## src/rtl/mips_cpu_muldiv.sv

```systemverilog
// -----------------------------------------------------------------------------
// mips_cpu_muldiv
//
// Iterative multiply/divide unit with architectural HI/LO registers. Executes
// MULT, MULTU, DIV, DIVU (one radix-2 step per clock) plus MTHI and MTLO.
// Signed operations are done on magnitudes; the signs are re-applied in a
// final FIXUP cycle.
//
// Optional feature macro: MIPS_MULDIV_FAST_MUL_EN
//   When defined, MULT/MULTU use a combinational product that is registered
//   once and written to HI/LO on the following edge (done one cycle after
//   accept, busy stays low). Divide is unchanged. Default build: undefined.
//
// Ports:
//   clk          rising-edge clock
//   rst_n        asynchronous active-low reset
//   start        request, sampled only while busy=0
//   op           0 MULT, 1 MULTU, 2 DIV, 3 DIVU, 4 MTHI, 5 MTLO, 6-7 ignored
//   op_a         multiplicand / dividend / MTHI-MTLO data
//   op_b         multiplier / divisor
//   flush        synchronous abort of the in-flight operation
//   busy         high while an iterative operation is in progress
//   done         one-cycle pulse, HI/LO updated on the same edge
//   div_by_zero  set with done when a divide had op_b=0
//   hi, lo       HI and LO registers
// -----------------------------------------------------------------------------
module mips_cpu_muldiv #(
   parameter int WIDTH = 32
) (
   input  logic             clk,
   input  logic             rst_n,
   input  logic             start,
   input  logic [2:0]       op,
   input  logic [WIDTH-1:0] op_a,
   input  logic [WIDTH-1:0] op_b,
   input  logic             flush,
   output logic             busy,
   output logic             done,
   output logic             div_by_zero,
   output logic [WIDTH-1:0] hi,
   output logic [WIDTH-1:0] lo
);

   localparam int CW = $clog2(WIDTH);

   localparam logic [2:0] OP_MULT  = 3'd0;
   localparam logic [2:0] OP_MULTU = 3'd1;
   localparam logic [2:0] OP_DIV   = 3'd2;
   localparam logic [2:0] OP_DIVU  = 3'd3;
   localparam logic [2:0] OP_MTHI  = 3'd4;
   localparam logic [2:0] OP_MTLO  = 3'd5;

   typedef enum logic [1:0] {
      S_IDLE,
      S_CALC,
      S_FIXUP
   } state_t;

   state_t               state;
   // Multiply: {partial product, remaining multiplier bits}.
   // Divide:   {partial remainder, remaining dividend / quotient bits}.
   logic [2*WIDTH-1:0]   acc;
   logic [WIDTH-1:0]     mag;      // multiplicand or divisor magnitude
   logic [CW-1:0]        count;
   logic                 is_div;
   logic                 neg_lo;   // negate product / quotient
   logic                 neg_hi;   // negate remainder
   logic                 dz;       // divisor was zero

   // ---------------------------------------------------------------- decode
   logic             op_is_mul;
   logic             op_is_div;
   logic             op_signed;
   logic [WIDTH-1:0] abs_a;
   logic [WIDTH-1:0] abs_b;

   assign op_is_mul = (op == OP_MULT) || (op == OP_MULTU);
   assign op_is_div = (op == OP_DIV)  || (op == OP_DIVU);
   assign op_signed = (op == OP_MULT) || (op == OP_DIV);
   // The most negative value maps onto itself, which is its correct unsigned
   // magnitude.
   assign abs_a = (op_signed && op_a[WIDTH-1]) ? -op_a : op_a;
   assign abs_b = (op_signed && op_b[WIDTH-1]) ? -op_b : op_b;

   // ------------------------------------------------------------ datapath
   logic [WIDTH:0]       mul_sum;
   logic [WIDTH:0]       rem_shift;
   logic [WIDTH:0]       div_diff;
   logic [2*WIDTH-1:0]   step_next;
   logic [2*WIDTH-1:0]   prod_fix;
   logic [WIDTH-1:0]     fix_hi;
   logic [WIDTH-1:0]     fix_lo;

   // NOTE: every signal written here gets a default first, so no path leaves
   // it unassigned and no latch is inferred.
   always_comb begin
      mul_sum   = '0;
      rem_shift = '0;
      div_diff  = '0;
      step_next = acc;
      if (is_div) begin
         // Restoring step: shift in the next dividend bit, try the subtract,
         // keep it only if it did not borrow.
         rem_shift = acc[2*WIDTH-1:WIDTH-1];
         div_diff  = rem_shift - {1'b0, mag};
         if (div_diff[WIDTH])
            step_next = {rem_shift[WIDTH-1:0], acc[WIDTH-2:0], 1'b0};
         else
            step_next = {div_diff[WIDTH-1:0], acc[WIDTH-2:0], 1'b1};
      end else begin
         // Shift-add step: the carry out of the add becomes the new MSB.
         mul_sum   = {1'b0, acc[2*WIDTH-1:WIDTH]} + (acc[0] ? {1'b0, mag} : '0);
         step_next = {mul_sum, acc[WIDTH-1:1]};
      end
   end

   always_comb begin
      prod_fix = '0;
      fix_hi   = '0;
      fix_lo   = '0;
      if (is_div) begin
         fix_lo = neg_lo ? -acc[WIDTH-1:0] : acc[WIDTH-1:0];
         // With a zero divisor every trial subtract succeeds, so the
         // remainder is the dividend magnitude; re-signing it yields op_a.
         fix_hi = neg_hi ? -acc[2*WIDTH-1:WIDTH] : acc[2*WIDTH-1:WIDTH];
         if (dz)
            fix_lo = '1;
      end else begin
         prod_fix = neg_lo ? -acc : acc;
         fix_hi   = prod_fix[2*WIDTH-1:WIDTH];
         fix_lo   = prod_fix[WIDTH-1:0];
      end
   end

`ifdef MIPS_MULDIV_FAST_MUL_EN
   logic [2*WIDTH-1:0] ext_a;
   logic [2*WIDTH-1:0] ext_b;
   logic [2*WIDTH-1:0] fast_prod_c;
   logic [2*WIDTH-1:0] fast_prod;
   logic               fast_pend;

   // The low 2*WIDTH bits of the product of the extended operands are the
   // exact signed (or unsigned) product.
   assign ext_a = (op == OP_MULT) ? {{WIDTH{op_a[WIDTH-1]}}, op_a} : {{WIDTH{1'b0}}, op_a};
   assign ext_b = (op == OP_MULT) ? {{WIDTH{op_b[WIDTH-1]}}, op_b} : {{WIDTH{1'b0}}, op_b};
   assign fast_prod_c = ext_a * ext_b;
`endif

   // ----------------------------------------------------------- control
   // NOTE: all state is updated with non-blocking assignments so every
   // register samples the pre-edge values regardless of statement order.
   always_ff @(posedge clk or negedge rst_n) begin
      if (!rst_n) begin
         state       <= S_IDLE;
         busy        <= 1'b0;
         done        <= 1'b0;
         div_by_zero <= 1'b0;
         hi          <= '0;
         lo          <= '0;
         acc         <= '0;
         mag         <= '0;
         count       <= '0;
         is_div      <= 1'b0;
         neg_lo      <= 1'b0;
         neg_hi      <= 1'b0;
         dz          <= 1'b0;
`ifdef MIPS_MULDIV_FAST_MUL_EN
         fast_prod   <= '0;
         fast_pend   <= 1'b0;
`endif
      end else begin
         done <= 1'b0;
`ifdef MIPS_MULDIV_FAST_MUL_EN
         fast_pend <= 1'b0;
`endif
         if (flush) begin
            // Abandon everything; HI/LO and the error flag are untouched.
            state <= S_IDLE;
            busy  <= 1'b0;
         end else begin
            case (state)
               S_IDLE: begin
`ifdef MIPS_MULDIV_FAST_MUL_EN
                  if (fast_pend) begin
                     hi          <= fast_prod[2*WIDTH-1:WIDTH];
                     lo          <= fast_prod[WIDTH-1:0];
                     done        <= 1'b1;
                     div_by_zero <= 1'b0;
                  end
`endif
                  // A write issued on the same edge as a pending fast result
                  // is the younger instruction, so it is assigned last.
                  if (start) begin
                     if (op == OP_MTHI) begin
                        hi <= op_a;
                     end else if (op == OP_MTLO) begin
                        lo <= op_a;
`ifdef MIPS_MULDIV_FAST_MUL_EN
                     end else if (op_is_mul) begin
                        fast_prod <= fast_prod_c;
                        fast_pend <= 1'b1;
`endif
                     end else if (op_is_mul || op_is_div) begin
                        state  <= S_CALC;
                        busy   <= 1'b1;
                        count  <= CW'(WIDTH - 1);
                        is_div <= op_is_div;
                        neg_lo <= op_signed && (op_a[WIDTH-1] ^ op_b[WIDTH-1]);
                        neg_hi <= op_signed && op_is_div && op_a[WIDTH-1];
                        dz     <= op_is_div && (op_b == '0);
                        acc    <= {{WIDTH{1'b0}}, (op_is_div ? abs_a : abs_b)};
                        mag    <= op_is_div ? abs_b : abs_a;
                     end
                  end
               end
               S_CALC: begin
                  acc   <= step_next;
                  count <= count - 1'b1;
                  if (count == '0)
                     state <= S_FIXUP;
               end
               S_FIXUP: begin
                  hi          <= fix_hi;
                  lo          <= fix_lo;
                  done        <= 1'b1;
                  div_by_zero <= dz;
                  state       <= S_IDLE;
                  busy        <= 1'b0;
               end
               default: begin
                  state <= S_IDLE;
                  busy  <= 1'b0;
               end
            endcase
         end
      end
   end

endmodule

```

## config.mk

```make
export PLATFORM = ihp-sg13g2
export DESIGN_NAME = mips_cpu_muldiv
export DESIGN_NICKNAME = d
export VERILOG_FILES = /design/src/rtl/mips_cpu_muldiv.sv
export SDC_FILE = /design/constraint.sdc
export NUM_CORES = 1
export LEC_CHECK = 0
export ABC_AREA = 1
export BUFFER_PORTS_ARGS = -buffer_cell sg13g2_buf_1
export CAP_MARGIN = 20
export CORE_UTILIZATION = 25
export CTS_BUF_LIST = sg13g2_buf_4 sg13g2_buf_8
export DETAILED_ROUTE_END_ITERATION = 6
export GPL_ROUTABILITY_DRIVEN = 0
export SLEW_MARGIN = 40
export SYNTH_ARGS = -nofsm -noshare
export SYNTH_HDL_FRONTEND = slang
export SYNTH_SLANG_ARGS = --single-unit
```

## constraint.sdc

```tcl
create_clock -name clk -period 5 [get_ports clk]
set_input_delay 0 -clock clk [delete_from_list [all_inputs] [get_ports clk]]
set_output_delay 0 -clock clk [all_outputs]
set_load 0.05 [all_outputs]
```

## ihp-sg13g2_excerpts/config.mk

```make
# Some lines of ihp-sg13g2/config.mk
# The design's config.mk overrides what is set with ?=.
export DONT_USE_CELLS += \
sg13g2_lgcp_1 \
sg13g2_sighold \
sg13g2_slgcp_1 \
sg13g2_dfrbp_2
export CORE_MARGIN ?= 17.5
export PLACE_DENSITY ?= 0.65
export MIN_ROUTING_LAYER    ?= Metal2
export MAX_ROUTING_LAYER    ?= Metal5
```

## ihp-sg13g2_excerpts/tech.lef

```lef
# Some lines of ihp-sg13g2/lef/sg13g2_tech.lef
LAYER Metal2
  TYPE ROUTING ;
  DIRECTION VERTICAL ;
  PITCH 0.48 ;
  WIDTH 0.20 ;
END Metal2
LAYER Metal3
  TYPE ROUTING ;
  DIRECTION HORIZONTAL ;
  PITCH 0.42 ;
  WIDTH 0.20 ;
END Metal3
LAYER Metal4
  TYPE ROUTING ;
  DIRECTION VERTICAL ;
  PITCH 0.48 ;
  WIDTH 0.20 ;
END Metal4
LAYER Metal5
  TYPE ROUTING ;
  DIRECTION HORIZONTAL ;
  PITCH 0.42 ;
  WIDTH 0.20 ;
END Metal5
# Some lines of ihp-sg13g2/lef/sg13g2_stdcell.lef
SITE CoreSite
  CLASS CORE ;
  SIZE 0.48 BY 3.78 ;
END CoreSite
```

## ihp-sg13g2_excerpts/setRC.tcl

```tcl
# Some lines of ihp-sg13g2/setRC.tcl
# kohm/um and pF/um, for estimates until the routed wires are extracted.
set_layer_rc -layer Metal2 -resistance 2.53519E-03 -capacitance 1.69121E-04
set_layer_rc -layer Metal3 -resistance 1.54329E-03 -capacitance 1.82832E-04
set_layer_rc -layer Metal4 -resistance 6.31424E-04 -capacitance 1.66454E-04
set_layer_rc -layer Metal5 -resistance 6.84051E-04 -capacitance 8.57431E-05
set_wire_rc -signal -resistance 2.07259E-03 -capacitance 1.73072E-04
set_wire_rc -clock -resistance 2.48603E-03 -capacitance 1.44812E-04
```

## ihp-sg13g2_excerpts/cells.lib

```liberty
/* Excerpt of the cell library that the flow read, with its values unchanged. It holds, for a
   selection of cell families, the type with the most total area after synthesis (run 1). It also
   covers part of the worst setup path after layout (run 1). Some of that path's arcs have their
   delay table, with only the index points near the path's slews and loads. Where several tables fit
   an arc's edges, the slowest sets its delay; tables that set no delay on this path are left out.
   Other cells, attributes and tables are omitted. */
/* ihp-sg13g2/lib/sg13g2_stdcell_typ_1p20V_25C.lib */
library (sg13g2_stdcell_typ_1p20V_25C) {
  delay_model : table_lookup;
  capacitive_load_unit (1,pf);
  leakage_power_unit : "1pW";
  time_unit : "1ns";
  voltage_unit : "1V";
  nom_temperature : 25;
  nom_voltage : 1.2;
  operating_conditions (sg13g2_stdcell_typ_1p20V_25C) {
    process : 1;
    temperature : 25;
    voltage : 1.2;
  }
  lu_table_template (TIMING_DELAY_7x7ds1) {
    variable_1 : input_net_transition;
    variable_2 : total_output_net_capacitance;
  }
  cell (sg13g2_a21oi_1) {
    area : 9.072;
    cell_leakage_power : 114.477;
    pin (Y) {
      direction : "output";
      function : "!((A1*A2)+B1)";
      max_capacitance : 0.3;
      timing () {
        related_pin : "A1";
        timing_sense : negative_unate;
        timing_type : combinational;
        cell_rise (TIMING_DELAY_7x7ds1) {
          index_1 ("0.0186, 0.0966");
          index_2 ("0.001, 0.0234, 0.039");
          values ( \
            "0.0469102, 0.178703, 0.268736", \
            "0.0726478, 0.211162, 0.301619" \
          );
        }
      }
    }
    pin (A1) {
      direction : "input";
      capacitance : 0.00301392;
      rise_capacitance : 0.00298592;
      fall_capacitance : 0.00304192;
    }
    pin (A2) {
      direction : "input";
      capacitance : 0.00304949;
      rise_capacitance : 0.00309582;
      fall_capacitance : 0.00300316;
    }
    pin (B1) {
      direction : "input";
      capacitance : 0.00287829;
      rise_capacitance : 0.0029488;
      fall_capacitance : 0.00280779;
    }
  }
  cell (sg13g2_dfrbpq_1) {
    area : 48.9888;
    cell_leakage_power : 510.516;
    pin (Q) {
      direction : "output";
      function : "IQ";
      max_capacitance : 0.3;
      timing () {
        related_pin : "CLK";
        timing_sense : non_unate;
        timing_type : rising_edge;
        cell_rise (TIMING_DELAY_7x7ds1) {
          index_1 ("0.0186, 0.0966");
          index_2 ("0.0234, 0.039, 0.0648");
          values ( \
            "0.221556, 0.264872, 0.336742", \
            "0.259702, 0.303134, 0.374646" \
          );
        }
      }
    }
    pin (CLK) {
      direction : "input";
      capacitance : 0.00276968;
      rise_capacitance : 0.00296935;
      fall_capacitance : 0.00253673;
    }
    pin (D) {
      direction : "input";
      capacitance : 0.00141962;
      rise_capacitance : 0.00140953;
      fall_capacitance : 0.00142972;
    }
    pin (RESET_B) {
      direction : "input";
      capacitance : 0.00508666;
      rise_capacitance : 0.00509659;
      fall_capacitance : 0.00507838;
    }
    ff (IQ,IQN) {
      clear : "RESET_B'";
      clocked_on : "CLK";
      next_state : "D";
    }
  }
  cell (sg13g2_nand2_1) {
    area : 7.2576;
    cell_leakage_power : 81.2456;
    pin (Y) {
      direction : "output";
      function : "!(A*B)";
      max_capacitance : 0.3;
      timing () {
        related_pin : "A";
        timing_sense : negative_unate;
        timing_type : combinational;
        cell_fall (TIMING_DELAY_7x7ds1) {
          index_1 ("0.0186, 0.0966, 0.174, 0.3294");
          index_2 ("0.001, 0.0234");
          values ( \
            "0.0301493, 0.124142", \
            "0.0529312, 0.165599", \
            "0.0657727, 0.201198", \
            "0.083334, 0.257155" \
          );
        }
      }
    }
    pin (A) {
      direction : "input";
      capacitance : 0.00288593;
      rise_capacitance : 0.00292764;
      fall_capacitance : 0.00284422;
    }
    pin (B) {
      direction : "input";
      capacitance : 0.00297812;
      rise_capacitance : 0.00309603;
      fall_capacitance : 0.0028602;
    }
  }
  cell (sg13g2_o21ai_1) {
    area : 9.072;
    cell_leakage_power : 126.64;
    pin (Y) {
      direction : "output";
      function : "!((A1+A2)*B1)";
      max_capacitance : 0.3;
      timing () {
        related_pin : "A2";
        timing_sense : negative_unate;
        timing_type : combinational;
        cell_fall (TIMING_DELAY_7x7ds1) {
          index_1 ("0.0186, 0.0966, 0.174, 0.3294");
          index_2 ("0.001, 0.0234");
          values ( \
            "0.0393224, 0.133673", \
            "0.0625656, 0.168741", \
            "0.0752713, 0.197652", \
            "0.0903018, 0.244209" \
          );
        }
      }
    }
    pin (A1) {
      direction : "input";
      capacitance : 0.00337155;
      rise_capacitance : 0.00346418;
      fall_capacitance : 0.00327892;
    }
    pin (A2) {
      direction : "input";
      capacitance : 0.0033406;
      rise_capacitance : 0.00352754;
      fall_capacitance : 0.00315366;
    }
    pin (B1) {
      direction : "input";
      capacitance : 0.00320963;
      rise_capacitance : 0.00329962;
      fall_capacitance : 0.00311964;
    }
  }
  cell (sg13g2_xnor2_1) {
    area : 14.5152;
    pin (Y) {
      direction : "output";
      function : "!(A^B)";
      max_capacitance : 0.3;
      timing () {
        related_pin : "B";
        timing_sense : positive_unate;
        timing_type : combinational;
        when : "A";
        cell_fall (TIMING_DELAY_7x7ds1) {
          index_1 ("0.0186, 0.0966, 0.174");
          index_2 ("0.039, 0.0648");
          values ( \
            "0.226812, 0.332832", \
            "0.261463, 0.36738", \
            "0.283388, 0.389361" \
          );
        }
      }
    }
    pin (A) {
      direction : "input";
      capacitance : 0.00562179;
      rise_capacitance : 0.00565498;
      fall_capacitance : 0.0055886;
    }
    pin (B) {
      direction : "input";
      capacitance : 0.00508831;
      rise_capacitance : 0.00510961;
      fall_capacitance : 0.00506701;
    }
  }
}
```

== Cells and area after synthesis (run 1), for the excerpt's cell types ==
Cells by type
  dfrbpq_1: count 174, total area 8524.1 um^2
  nand2_1: count 341, total area 2474.8 um^2
  a21oi_1: count 261, total area 2367.8 um^2
  o21ai_1: count 236, total area 2141.0 um^2
  xnor2_1: count 76, total area 1103.2 um^2
  other types (28): count 1148, total area 9549.6 um^2
  all cells: count 2236, total area 26160.5 um^2

== Worst setup path after layout (run 1), arc by arc ==
Extracted parasitics: loads include the wires, and delays are computed at the effective capacitance, not at the whole load.
Start of the path
  path type: reg2reg
  clock arrival at the launching flip-flop: 0.3172 ns
Arcs
  dfrbpq_1: pins CLK to Q, edges rise to rise, input wire delay 0.0000 ns, input slew 0.0326 ns, fanout 6, load capacitance 0.0319 pF, arc delay 0.2517 ns, output arrival 0.5689 ns
  inv_2: pins A to Y, edges rise to fall, input wire delay 0.0003 ns, input slew 0.1346 ns, fanout 5, load capacitance 0.0347 pF, arc delay 0.1084 ns, output arrival 0.6776 ns
  nor2_1: pins B to Y, edges fall to rise, input wire delay 0.0003 ns, input slew 0.0863 ns, fanout 2, load capacitance 0.0077 pF, arc delay 0.0982 ns, output arrival 0.7761 ns
  a21oi_1: pins B1 to Y, edges rise to fall, input wire delay 0.0000 ns, input slew 0.0889 ns, fanout 2, load capacitance 0.0102 pF, arc delay 0.0723 ns, output arrival 0.8485 ns
  nand2_1: pins A to Y, edges fall to rise, input wire delay 0.0001 ns, input slew 0.0806 ns, fanout 2, load capacitance 0.0095 pF, arc delay 0.0702 ns, output arrival 0.9187 ns
  nand2_1: pins A to Y, edges rise to fall, input wire delay 0.0001 ns, input slew 0.0575 ns, fanout 2, load capacitance 0.0098 pF, arc delay 0.0818 ns, output arrival 1.0006 ns
  a21oi_1: pins A1 to Y, edges fall to rise, input wire delay 0.0000 ns, input slew 0.0705 ns, fanout 2, load capacitance 0.0095 pF, arc delay 0.1156 ns, output arrival 1.1163 ns
  nand2b_1: pins B to Y, edges rise to fall, input wire delay 0.0000 ns, input slew 0.1045 ns, fanout 1, load capacitance 0.0046 pF, arc delay 0.0798 ns, output arrival 1.1962 ns
  a21oi_1: pins A1 to Y, edges fall to rise, input wire delay 0.0000 ns, input slew 0.0478 ns, fanout 2, load capacitance 0.0086 pF, arc delay 0.1019 ns, output arrival 1.2981 ns
  nand2_1: pins A to Y, edges rise to fall, input wire delay 0.0001 ns, input slew 0.0974 ns, fanout 2, load capacitance 0.0076 pF, arc delay 0.0861 ns, output arrival 1.3843 ns
  nand2_1: pins A to Y, edges fall to rise, input wire delay 0.0000 ns, input slew 0.0651 ns, fanout 2, load capacitance 0.0086 pF, arc delay 0.0613 ns, output arrival 1.4456 ns
  nand3_1: pins A to Y, edges rise to fall, input wire delay 0.0001 ns, input slew 0.0529 ns, fanout 2, load capacitance 0.0057 pF, arc delay 0.0850 ns, output arrival 1.5306 ns
  [16 not listed]
  nand2_1: pins A to Y, edges fall to rise, input wire delay 0.0000 ns, input slew 0.0412 ns, fanout 2, load capacitance 0.0097 pF, arc delay 0.0562 ns, output arrival 2.8615 ns
  nand2_1: pins A to Y, edges rise to fall, input wire delay 0.0001 ns, input slew 0.0540 ns, fanout 1, load capacitance 0.0035 pF, arc delay 0.0518 ns, output arrival 2.9133 ns
  nand2_1: pins A to Y, edges fall to rise, input wire delay 0.0000 ns, input slew 0.0378 ns, fanout 2, load capacitance 0.0097 pF, arc delay 0.0547 ns, output arrival 2.9681 ns
  nand2_1: pins A to Y, edges rise to fall, input wire delay 0.0001 ns, input slew 0.0578 ns, fanout 2, load capacitance 0.0073 pF, arc delay 0.0706 ns, output arrival 3.0388 ns
  a21oi_1: pins A1 to Y, edges fall to rise, input wire delay 0.0001 ns, input slew 0.0576 ns, fanout 2, load capacitance 0.0086 pF, arc delay 0.1054 ns, output arrival 3.1442 ns
  o21ai_1: pins A2 to Y, edges rise to fall, input wire delay 0.0001 ns, input slew 0.0973 ns, fanout 2, load capacitance 0.0116 pF, arc delay 0.1130 ns, output arrival 3.2573 ns
  xnor2_1: pins B to Y, edges fall to fall, input wire delay 0.0001 ns, input slew 0.0884 ns, fanout 6, load capacitance 0.0400 pF, arc delay 0.2616 ns, output arrival 3.5190 ns
  nor2_1: pins B to Y, edges fall to rise, input wire delay 0.0006 ns, input slew 0.2450 ns, fanout 7, load capacitance 0.0312 pF, arc delay 0.3108 ns, output arrival 3.8304 ns
  inv_1: pins A to Y, edges rise to fall, input wire delay 0.0006 ns, input slew 0.2893 ns, fanout 6, load capacitance 0.0595 pF, arc delay 0.3005 ns, output arrival 4.1315 ns
  o21ai_1: pins A2 to Y, edges fall to rise, input wire delay 0.0022 ns, input slew 0.2360 ns, fanout 1, load capacitance 0.0037 pF, arc delay 0.1433 ns, output arrival 4.2771 ns
  nand2_1: pins A to Y, edges rise to fall, input wire delay 0.0000 ns, input slew 0.1048 ns, fanout 1, load capacitance 0.0049 pF, arc delay 0.0742 ns, output arrival 4.3513 ns
  nand2_1: pins A to Y, edges fall to rise, input wire delay 0.0000 ns, input slew 0.0587 ns, fanout 1, load capacitance 0.0026 pF, arc delay 0.0387 ns, output arrival 4.3901 ns
End of the path
  arrival time: 4.3901 ns
  data required time: 5.1998 ns
  setup slack: 0.8097 ns

==> results of run 1 <==
[layer usage]
layer   track usage (%)  wire length, um
Metal2            14.80            31280
Metal3            13.97            38440
Metal4           0.3811             2824
Metal5                0               57
[power groups by stage]
stage	clock network [mW]	logic [mW]	registers (mW)
global placement	0	3.87	3.04
global route	1.26	4.40	3.10
detailed placement	0	3.88	3.05
CTS	1.19	3.93	3.04
floorplan	0	2.69	3.24
finish	1.20	3.95	3.04
[worst paths after layout]
check                         start       to  slack (ps)  depth (start not counted)
setup / recovery            acc[32]  acc[51]         810                         39
hold reg to reg               hi[4]    hi[4]         290                          2
max in group asynchronous     rst_n    hi[8]        3600                          6
setup reg to reg            acc[32]  acc[51]         810                         39
min in group asynchronous     rst_n   lo[29]          50                          1
hold / removal             op_b[14]  mag[14]          20                          4
[worst reg2reg max path, delay by kind of cell, from the launching register on]
kind	cells	stage delay, ps
AND/OR/NAND/NOR	29	2310
AO/OA/AOI/OAI	7	840
buffers and inverters	2	410
XOR/XNOR	1	260
flip-flops	1	250
[synthesized netlist by cell type (2+ instances only)]
cell type | n | area, um2
a21o_1 | 14 | 177.8
a21oi_1 | 261 | 2368
a21oi_2 | 6 | 87.09
a22oi_1 | 132 | 1432
and2_1 | 3 | 27.22
buf_1 | 172 | 1248
buf_2 | 11 | 99.79
buf_4 | 8 | 116.1
dfrbpq_1 | 174 | 8524
inv_1 | 274 | 1491
inv_2 | 8 | 58.06
inv_4 | 2 | 21.77
nand2_1 | 341 | 2475
nand2_2 | 14 | 152.4
nand2b_1 | 48 | 435.5
nand3_1 | 124 | 1125
nand3b_1 | 18 | 228.6
nand4_1 | 9 | 97.98
nor2_1 | 166 | 1205
nor2_2 | 15 | 163.3
nor2b_1 | 25 | 226.8
nor3_1 | 47 | 426.4
nor3_2 | 4 | 65.32
nor4_1 | 12 | 130.6
o21ai_1 | 236 | 2141
or2_1 | 4 | 36.29
xnor2_1 | 76 | 1103
xor2_1 | 27 | 391.9
[cells by family after synthesis]
group,after synthesis
multiplexers,1
XOR/XNOR,103
buffers and inverters,476
AO/OA/AOI/OAI,650
AND/OR/NAND/NOR,832
flip-flops,174
[area by class of cell]
type	count	area [um2]	share of cell area [%]
inverter	284	1571	5.447
timing repair buffer	360	2957	10.25
multi-input combinational	1586	14560	50.48
sequential	174	8524	29.55
clock inverter	14	76.20	0.2642
clock buffer	49	1156	4.007
[state kept, by name, summed over array words and instances (netlist names)]
register     cells
done             1
dz               1
state            2
hi              32
is_div           1
count            5
acc             64
lo              32
busy             1
mag             32
neg_lo           1
neg_hi           1
div_by_zero      1
[timing repair]
action	CTS	global route
setup buffers	0	0
endpoints found under the hold margin	40	0
hold buffers	38	0
[cell usage in the layout, fill, tap and decap left out, drive strengths merged, types with 15 or more instances in the layout]
master	netlist	routed
xnor2	76	76
dfrbpq	174	174
nand3b	18	18
a21oi	267	267
nand2b	49	49
buf	192	371
inv	284	298
nand2	355	355
nor2b	25	25
nand3	124	124
nor3	51	51
xor2	27	27
o21ai	236	236
a22oi	132	132
dlygate4sd3	0	38
a21o	15	15
nor2	181	181
==> flow_summary.toml, run 1 <==
[synthesis]
synth_area_um2 = 26170
synth_cells = 2236
synthesis.nets = 2307
synth_simple_gate_area_share_pct = 26.08
ys.flop_type = "dfrbpq_1"
yosys_warnings = 1
synth-seq-cells = 174
synth.area.mux_share_pct = 0.06936
synth_cell_types = 33
synth_compound_area_share_pct = 23.78
ys_seq_area_share_pct = 32.58
synth_comb_area_leader = "simple AND/OR/NAND/NOR gates"
synthXorXnorAreaFrac_pct = 5.715
syn_avg_cell_area_um2 = 11.70

[layout]
instances_no_fill = 2467
drive_above_1_share_pct = 4.054
syn2layout_area_growth_pct = 10.24
final.fill_count = 7249
nNetsFinal = 2526
antenna_cells = 0
final_area_um2 = 28850
final_util_pct = 27.79

[run]
drv_cap = 0

[grt]
grt_max_degree = 17
grt_antenna_before_repair = 0
first_global_vias = 15040
grt_pass1_wl_mm = 107.4
grt_usage_pct = 7.290
overflow = 0

[place]
dp.cells = 2366
hpwl_mm = 60.06
placed_area_um2 = 26990
dp_slack_ps = 903.9
io_buffers = 137

[timing]
worst_hold_slack_ps = 24.88
hold_viol = 0
finClkSkew_ps = 10.89
rsz0062_at_grt = "false"
fin_setup_tns_ps = 0
fin_crit_ps = 4190
drv_fanout = 1
tightestPinTransition_ps = 443.8
fin_crit_sh_pct = 83.81
timing.final.ws_setup_ps = 809.7
max_freq_mhz = 238.6
relSlewSlack_pct = 82.30
drv_slew = 0
setup_viol = 0

[power]
ir_worst_vdd_uv = 9824
power_switching_share_pct = 42.80
seqPwrFrac_pct = 37.1
power.total_mw = 8.184
p_switching_mw = 3.503
powerDensity_nw_per_um2 = 283.7
p_comb_share_pct = 48.2
clockPowerShare_pct = 14.6
p_leak_nw = 4779
p_int_mw = 4.677

[die]
tapCellCount = 0
core_area_um2 = 103800
dieWidth_um = 358.5
start_util_pct = 25.21
die_y_um = 358.5
num_rows = 85
design.die.area_um2 = 128500
design.portCount = 138

[critical_path]
slowest_stage = "nor2_1"
path_class = "reg -> reg"
cp_num_buf_inv = 2
cp-end-kind = "register"
crit_path_frequent_cell = "nand2_1"
critPathMaxFanout = 7
slowest_delay_ps = 310
required_ps = 5200
critPathArrivalTime_ps = 4390
startpoint_type = "register"
cpLargestDelayFamily = "simple AND/OR/NAND/NOR gates"

[drt]
vias_per_cell = 6.216
first_iter_violations = 923
drc = 0
final_antenna_net_count = 0
vias = 15334
wirelength_mm = 72.61
first_pass_iters = 5
detail_route.wl_per_cell_um = 29.43

[clocking]
cts_buffers = 49
cts_resized = 0
cts_max_path_buffers = 3
ctsRootBufferMaster = "buf_8"
cts_tree = "built"
numClockSinks = 174
insertion_delay_ps = 320
path_clk_slew_ps = 30
htree_num_levels = 5

[outcome]
outcome = "finished with violations"
violations = "fanout limit"

[min_path]
hold_path_class = "in -> reg"
Power figures use the tool's default switching activity.
==> run 2, diff against run 1 <==
Settings changed: ABC_AREA 1 to 0.
Clock period 5 ns to 4.16 ns, I/O delays scaled along.
==> run 2 against run 1 <==
  * The run still ends with fanout limit unresolved
  * Maximum frequency increased by 14%
  * Area after synthesis increased by 11%
  * Clock power grew 20%
  * Largest cell class unchanged
  * Die area increased by 10%
  * Power is 24% higher
  * Sequential cell count unchanged
  * Wire length grew 9.8%
  * Critical path depth fell by 21
  * Synthesized cell count rose by 2.5%
  * Worst setup slack worse by 330 ps
  * Register-to-register slack got worse by 330 ps
  * Sequential power increased by 20%
==> flow_summary.toml, run 2 <==
[outcome]
outcome = "finished with violations"
violations = "fanout limit"

[timing]
drv_fanout = 1
fin_crit_ps = 3682
max_freq_mhz = 271.6
fin_setup_tns_ps = 0
finClkSkew_ps = 11.44
relSlewSlack_pct = 69.00
setup_viol = 0
drv_slew = 0
fin_crit_sh_pct = 88.51
hold_viol = 0
tightestPinTransition_ps = 777.2
rsz0062_at_grt = "false"

[grt]
first_global_vias = 15720
grt_max_degree = 17
grt_antenna_before_repair = 2
grtUsagemetal4_pct = 0.08587
grt_pass1_wl_mm = 116.3
grt_busiest_layer = "Metal2"
metal3_usage_pct = 13.03
metal2_usage_pct = 15.43
grt_usage_pct = 7.113
overflow = 0

[clocking]
ctsRootBufferMaster = "buf_8"
cts_buffers = 49
htree_num_levels = 5
path_clk_slew_ps = 30
cts_max_path_buffers = 3
cts_tree = "built"
insertion_delay_ps = 320
numClockSinks = 174
cts_resized = 0

[synthesis]
yosys_warnings = 1
syn_avg_cell_area_um2 = 12.69
synth_cells = 2292
synth.area.top_cells = "dfrbpq_1 29%, xnor2_1 8.7%, o21ai_1 7.3%, nand2_1 6.9%, a21oi_1 6.9%"
synth_top_cell_area_share_pct = 29.30
synthesis.nets = 2363
ys_seq_area_share_pct = 29.30
synth_cell_types = 35
synth_top_area_cell = "dfrbpq_1"
synthTopCellsByCount = "277 x nand2_1, 233 x o21ai_1, 226 x buf_1"
synth_area_um2 = 29100
synth-seq-cells = 174
synth.most_common_cell = "nand2_1"
ys.flop_type = "dfrbpq_1"

[critical_path]
cpLargestDelayFamily = "compound AO/OA/AOI/OAI gates"
cp_num_buf_inv = 3
path_class = "reg -> reg"
crit_path_frequent_cell = "a221oi_1"
crit_chain = "inv_1, a221oi_1, a221oi_1, a21oi_1, a221oi_1, or3_1, nand4_1, a221oi_1, a21oi_1, nor3_1, or3_1, a221oi_1, nor4_2, buf_1, buf_1, nor2_1, xnor2_1, a21o_1"
critPathMaxFanout = 8
cp-end-kind = "register"
startpoint_type = "register"
slowest_stage = "a221oi_1"
required_ps = 4360
critPathArrivalTime_ps = 3880
slowest_delay_ps = 430

[layout]
regMostFlops = "acc"
drive_above_1_share_pct = 2.930
final_common_cell = "buf_1"
nNetsFinal = 2482
syn2layout_area_growth_pct = 4.926
largest_reg_flops = 64
final_cell_mix = "352 x buf_1, 277 x nand2_1, 233 x o21ai_1"
antenna_cells = 0

[drt]
vias_per_cell = 6.708
detail_route.wl_per_cell_um = 32.90
first_iter_violations = 1125
wirelength_mm = 79.71
drc = 0
first_pass_iters = 5
vias = 16254
final_antenna_net_count = 0

[place]
hpwl_mm = 65.60
io_buffers = 137

[die]
die_y_um = 376.2
core_area_um2 = 114700
dieWidth_um = 376.2
num_rows = 89
design.portCount = 138
tapCellCount = 0
start_util_pct = 25.38
design.die.area_um2 = 141500

[power]
p_leak_nw = 5354
power.total_mw = 10.12
powerDensity_nw_per_um2 = 331.6
ir_worst_vdd_uv = 7787

[run]
drv_cap = 0

[min_path]
hold_path_class = "in -> reg"
[run 2: timing repair]
item	in CTS	in global routing
setup buffers	0	0
hold endpoints to repair	7	0
endpoints found under the setup margin	0	0
hold buffers	6	0
[run 2: path summary, 6_finish.rpt]
| path | from | end | slack, ps | cells past startpoint |
|---|---|---|---|---|
| max | acc[33] | acc[44] | 480 | 18 |
| min | op_a[7] | hi[7] | 30 | 3 |
| max reg2reg | acc[33] | acc[44] | 480 | 18 |
| min reg2reg | hi[1] | hi[1] | 290 | 2 |
| max in group asynchronous | rst_n | hi[28] | 2970 | 5 |
| min in group asynchronous | rst_n | is_div | 40 | 1 |
[run 2: layout make-up]
type | instances | area (um2)
fillers | 8002 | 84120
multi-input cells | 1737 | 17620
flip-flops and latches | 174 | 8524
repair buffers | 359 | 2662
clock buffers | 49 | 1156
inverters | 90 | 495.3
clock inverters | 14 | 76.20
[run 2: kinds of logic (layout without fill, tap and decap cells)]
logic type	Yosys count	in the layout	synth area share (%)
multiplexers	69	69	4.303
buffers and inverters	381	512	10.16
AND/OR/NAND/NOR	834	834	24.14
XOR/XNOR	235	235	11.72
AO/OA/AOI/OAI	599	599	20.38
flip-flops	174	174	29.30
[run 2: worst reg2reg max path: cells and delay by family (launching register included)]
family / cells / stage delay (ps)
xor gates and xnor gates: 1 / 100
AOI/OAI and AO/OA: 8 / 1710
and+or+nand+nor: 6 / 890
DFF: 1 / 260
buffers and inverters: 3 / 600
[run 2: report_power, final]
group          internal [mW]  switching, mW  total [mW]
Sequential              3.12          0.526        3.65
Combinational           1.90           3.14        5.04
Clock                  0.874          0.559        1.44
Total                   5.89           4.23        10.1
[run 2: layer usage]
layer   part of all wire (%)  routed length (um)
Metal5                  0.50                 396
Metal4                   4.6                3666
Metal3                    50               40240
Metal2                    44               35410
[run 2: metrics by stage]
stage	setup WS (ps)	hold WS, ps	instances	cell area (um2)	utilization (%)
2_1_floorplan	1183	97.01	2292	29100	-
6_report	477.9	32.60	2423	30530	26.63
3_3_place_gp	672.9	272.7	2354	29200	25.47
5_1_grt	204.1	13.68	2423	30530	26.63
3_5_place_dp	576.5	288.5	2354	29200	25.47
4_1_cts	566.5	8.099	2423	30530	26.63
==> run 3, diff against run 2 <==
Clock period 4.16 ns to 4 ns, I/O delays scaled along.
==> run 3 against run 2 <==
  * The run still ends with fanout limit unresolved
  * Cell count rose by 0.17%
  * Register-to-register slack got worse by 30 ps
  * Via count fell by 0.14%
  * Power rose by 4.2%
  * First-iteration DRC count rose by 12%
  * Clock skew fell by 1.1 ps
  * Sequential share of layout area barely moved
  * Utilization barely moved
  * Hold slack got worse by 15 ps
  * Sequential cell count did not move
  * Die area did not move
  * Critical endpoint is now acc[37]
  * Highest routed layer unchanged
==> flow_summary.toml, run 3 (synthesized netlist as in run 2, its figures left out) <==
[outcome]
outcome = "finished with violations"
violations = "fanout limit"

[min_path]
hold_path_class = "in -> reg"
min_from = "op_a[6]"
worst_hold_path.num_cells = 3
hold_end = "hi[6]"

[critical_path]
startpoint_type = "register"
path_class = "reg -> reg"
required_ps = 4180
crit_chain = "inv_1, a221oi_1, a221oi_1, a21oi_1, a221oi_1, or3_1, nand4_1, a221oi_1, a21oi_1, nor3_1, or3_1, a221oi_1, nor4_2, buf_2, buf_1, nor3_1, xnor2_1, o21ai_1"
critPathArrivalTime_ps = 3740
cpLargestDelayFamily = "compound AO/OA/AOI/OAI gates"
critPathLaunch = "acc[33]"
r2r.worst_path.cells = 18
cp-end-kind = "register"
reg2reg_slack_ps = 440
rr_startpoint = "acc[33]"
slowest_stage = "a221oi_1"
cp_num_buf_inv = 3
critPathMaxFanout = 8
crit_path_frequent_cell = "a221oi_1"
r2r-end = "acc[37]"
slowest_delay_ps = 350

[timing]
hold_viol = 0
max_freq_mhz = 281.2
setup_viol = 0
drv_fanout = 1
drv_slew = 0
finClkSkew_ps = 10.38
relSlewSlack_pct = 69.08
fin_crit_ps = 3556
tightestPinTransition_ps = 775.2
fin_crit_sh_pct = 88.91
rsz0062_at_grt = "false"
fin_setup_tns_ps = 0

[drt]
first_pass_iters = 5
first_iter_violations = 1262
vias = 16232
drc = 0
final_antenna_net_count = 0
detail_route.wl_per_cell_um = 33.14
wirelength_mm = 80.43
vias_per_cell = 6.688

[layout]
regMostFlops = "acc"
final_area_um2 = 30550
multi_input_area_um2 = 17620
seq_area_um2 = 8524
final_cell_mix = "356 x buf_1, 277 x nand2_1, 233 x o21ai_1"
final_common_cell = "buf_1"
nNetsFinal = 2486
drive_above_1_share_pct = 2.967
instances_no_fill = 2427
final.fill_count = 8042
final_util_pct = 26.65
largest_reg_flops = 64
antenna_cells = 0
syn2layout_area_growth_pct = 5.001

[grt]
grt_busiest_layer = "Metal2"
first_global_vias = 15888
grt_usage_pct = 7.272
overflow = 0
metal2_usage_pct = 15.66
grt_max_degree = 17
grt_antenna_before_repair = 2
grtUsagemetal4_pct = 0.2191
metal3_usage_pct = 13.36
grt_pass1_wl_mm = 118.5

[die]
design.die.area_um2 = 141500
dieWidth_um = 376.2
num_rows = 89
die_y_um = 376.2
design.portCount = 138
start_util_pct = 25.38
tapCellCount = 0
core_area_um2 = 114700

[clocking]
path_clk_slew_ps = 30
ctsRootBufferMaster = "buf_8"
cts_buffers = 49
numClockSinks = 174
cts_tree = "built"
cts_setup_buffers = 0
htree_num_levels = 5
insertion_delay_ps = 330
cts_max_path_buffers = 3

[place]
hpwl_mm = 65.96
dp.cells = 2359
io_buffers = 137
placed_area_um2 = 29240

[power]
power.total_mw = 10.54
p_leak_nw = 5347
powerDensity_nw_per_um2 = 345.1
ir_worst_vdd_uv = 6993

[run]
drv_cap = 0
==> run 3: cell count changes in the layout (fill, tap and decap cells not counted) <==
cell           previous run  this run
buf_2                     1         2
dlygate4sd3_1             6         5
buf_1                   352       356
==> run 3: repair_timing <==
action,CTS,global route
resized for setup,0,0
hold endpoints to repair,6,0
hold buffers,5,0
==> run 3: area by class of cell <==
class	count	area share [%]
clock buffer	49	3.783
timing repair buffer	363	8.784
multi-input combinational	1737	57.66
clock inverter	14	0.2494
inverter	90	1.621
sequential	174	27.90
==> run 3: layer usage <==
metal	part of all wire [%]	routed length [um]
Metal2	44	35290
Metal3	51	40820
Metal4	5.3	4233
Metal5	0.11	87
==> run 3: worst max-delay path by stage <==
stage | depth (start not counted) | endpoint
detailed placement | 18 | acc[38]
finish | 18 | acc[37]
floorplan | 25 | hi[12]
CTS | 18 | acc[37]
global placement | 17 | hi[22]
global route | 18 | acc[37]
==> run 3: tightest hold or removal path: stages <==
cell and delay (ps):
buf_1 120, a21oi_1 120, a22oi_1 60
==> run 3: stage by stage <==
stage               worst slack [ps]  hold WS (ps)
floorplan                       1023         97.01
global placement               695.8         275.0
detailed placement             611.2         278.0
CTS                            588.4         1.437
global route                   234.1         11.23
finish                         443.6         17.12
==> run 3: power breakdown <==
part | switching, mW | internal, mW | total [mW]
registers | 0.515 | 3.25 | 3.76
logic | 3.29 | 1.98 | 5.26
clock network | 0.607 | 0.909 | 1.52
total | 4.41 | 6.13 | 10.5
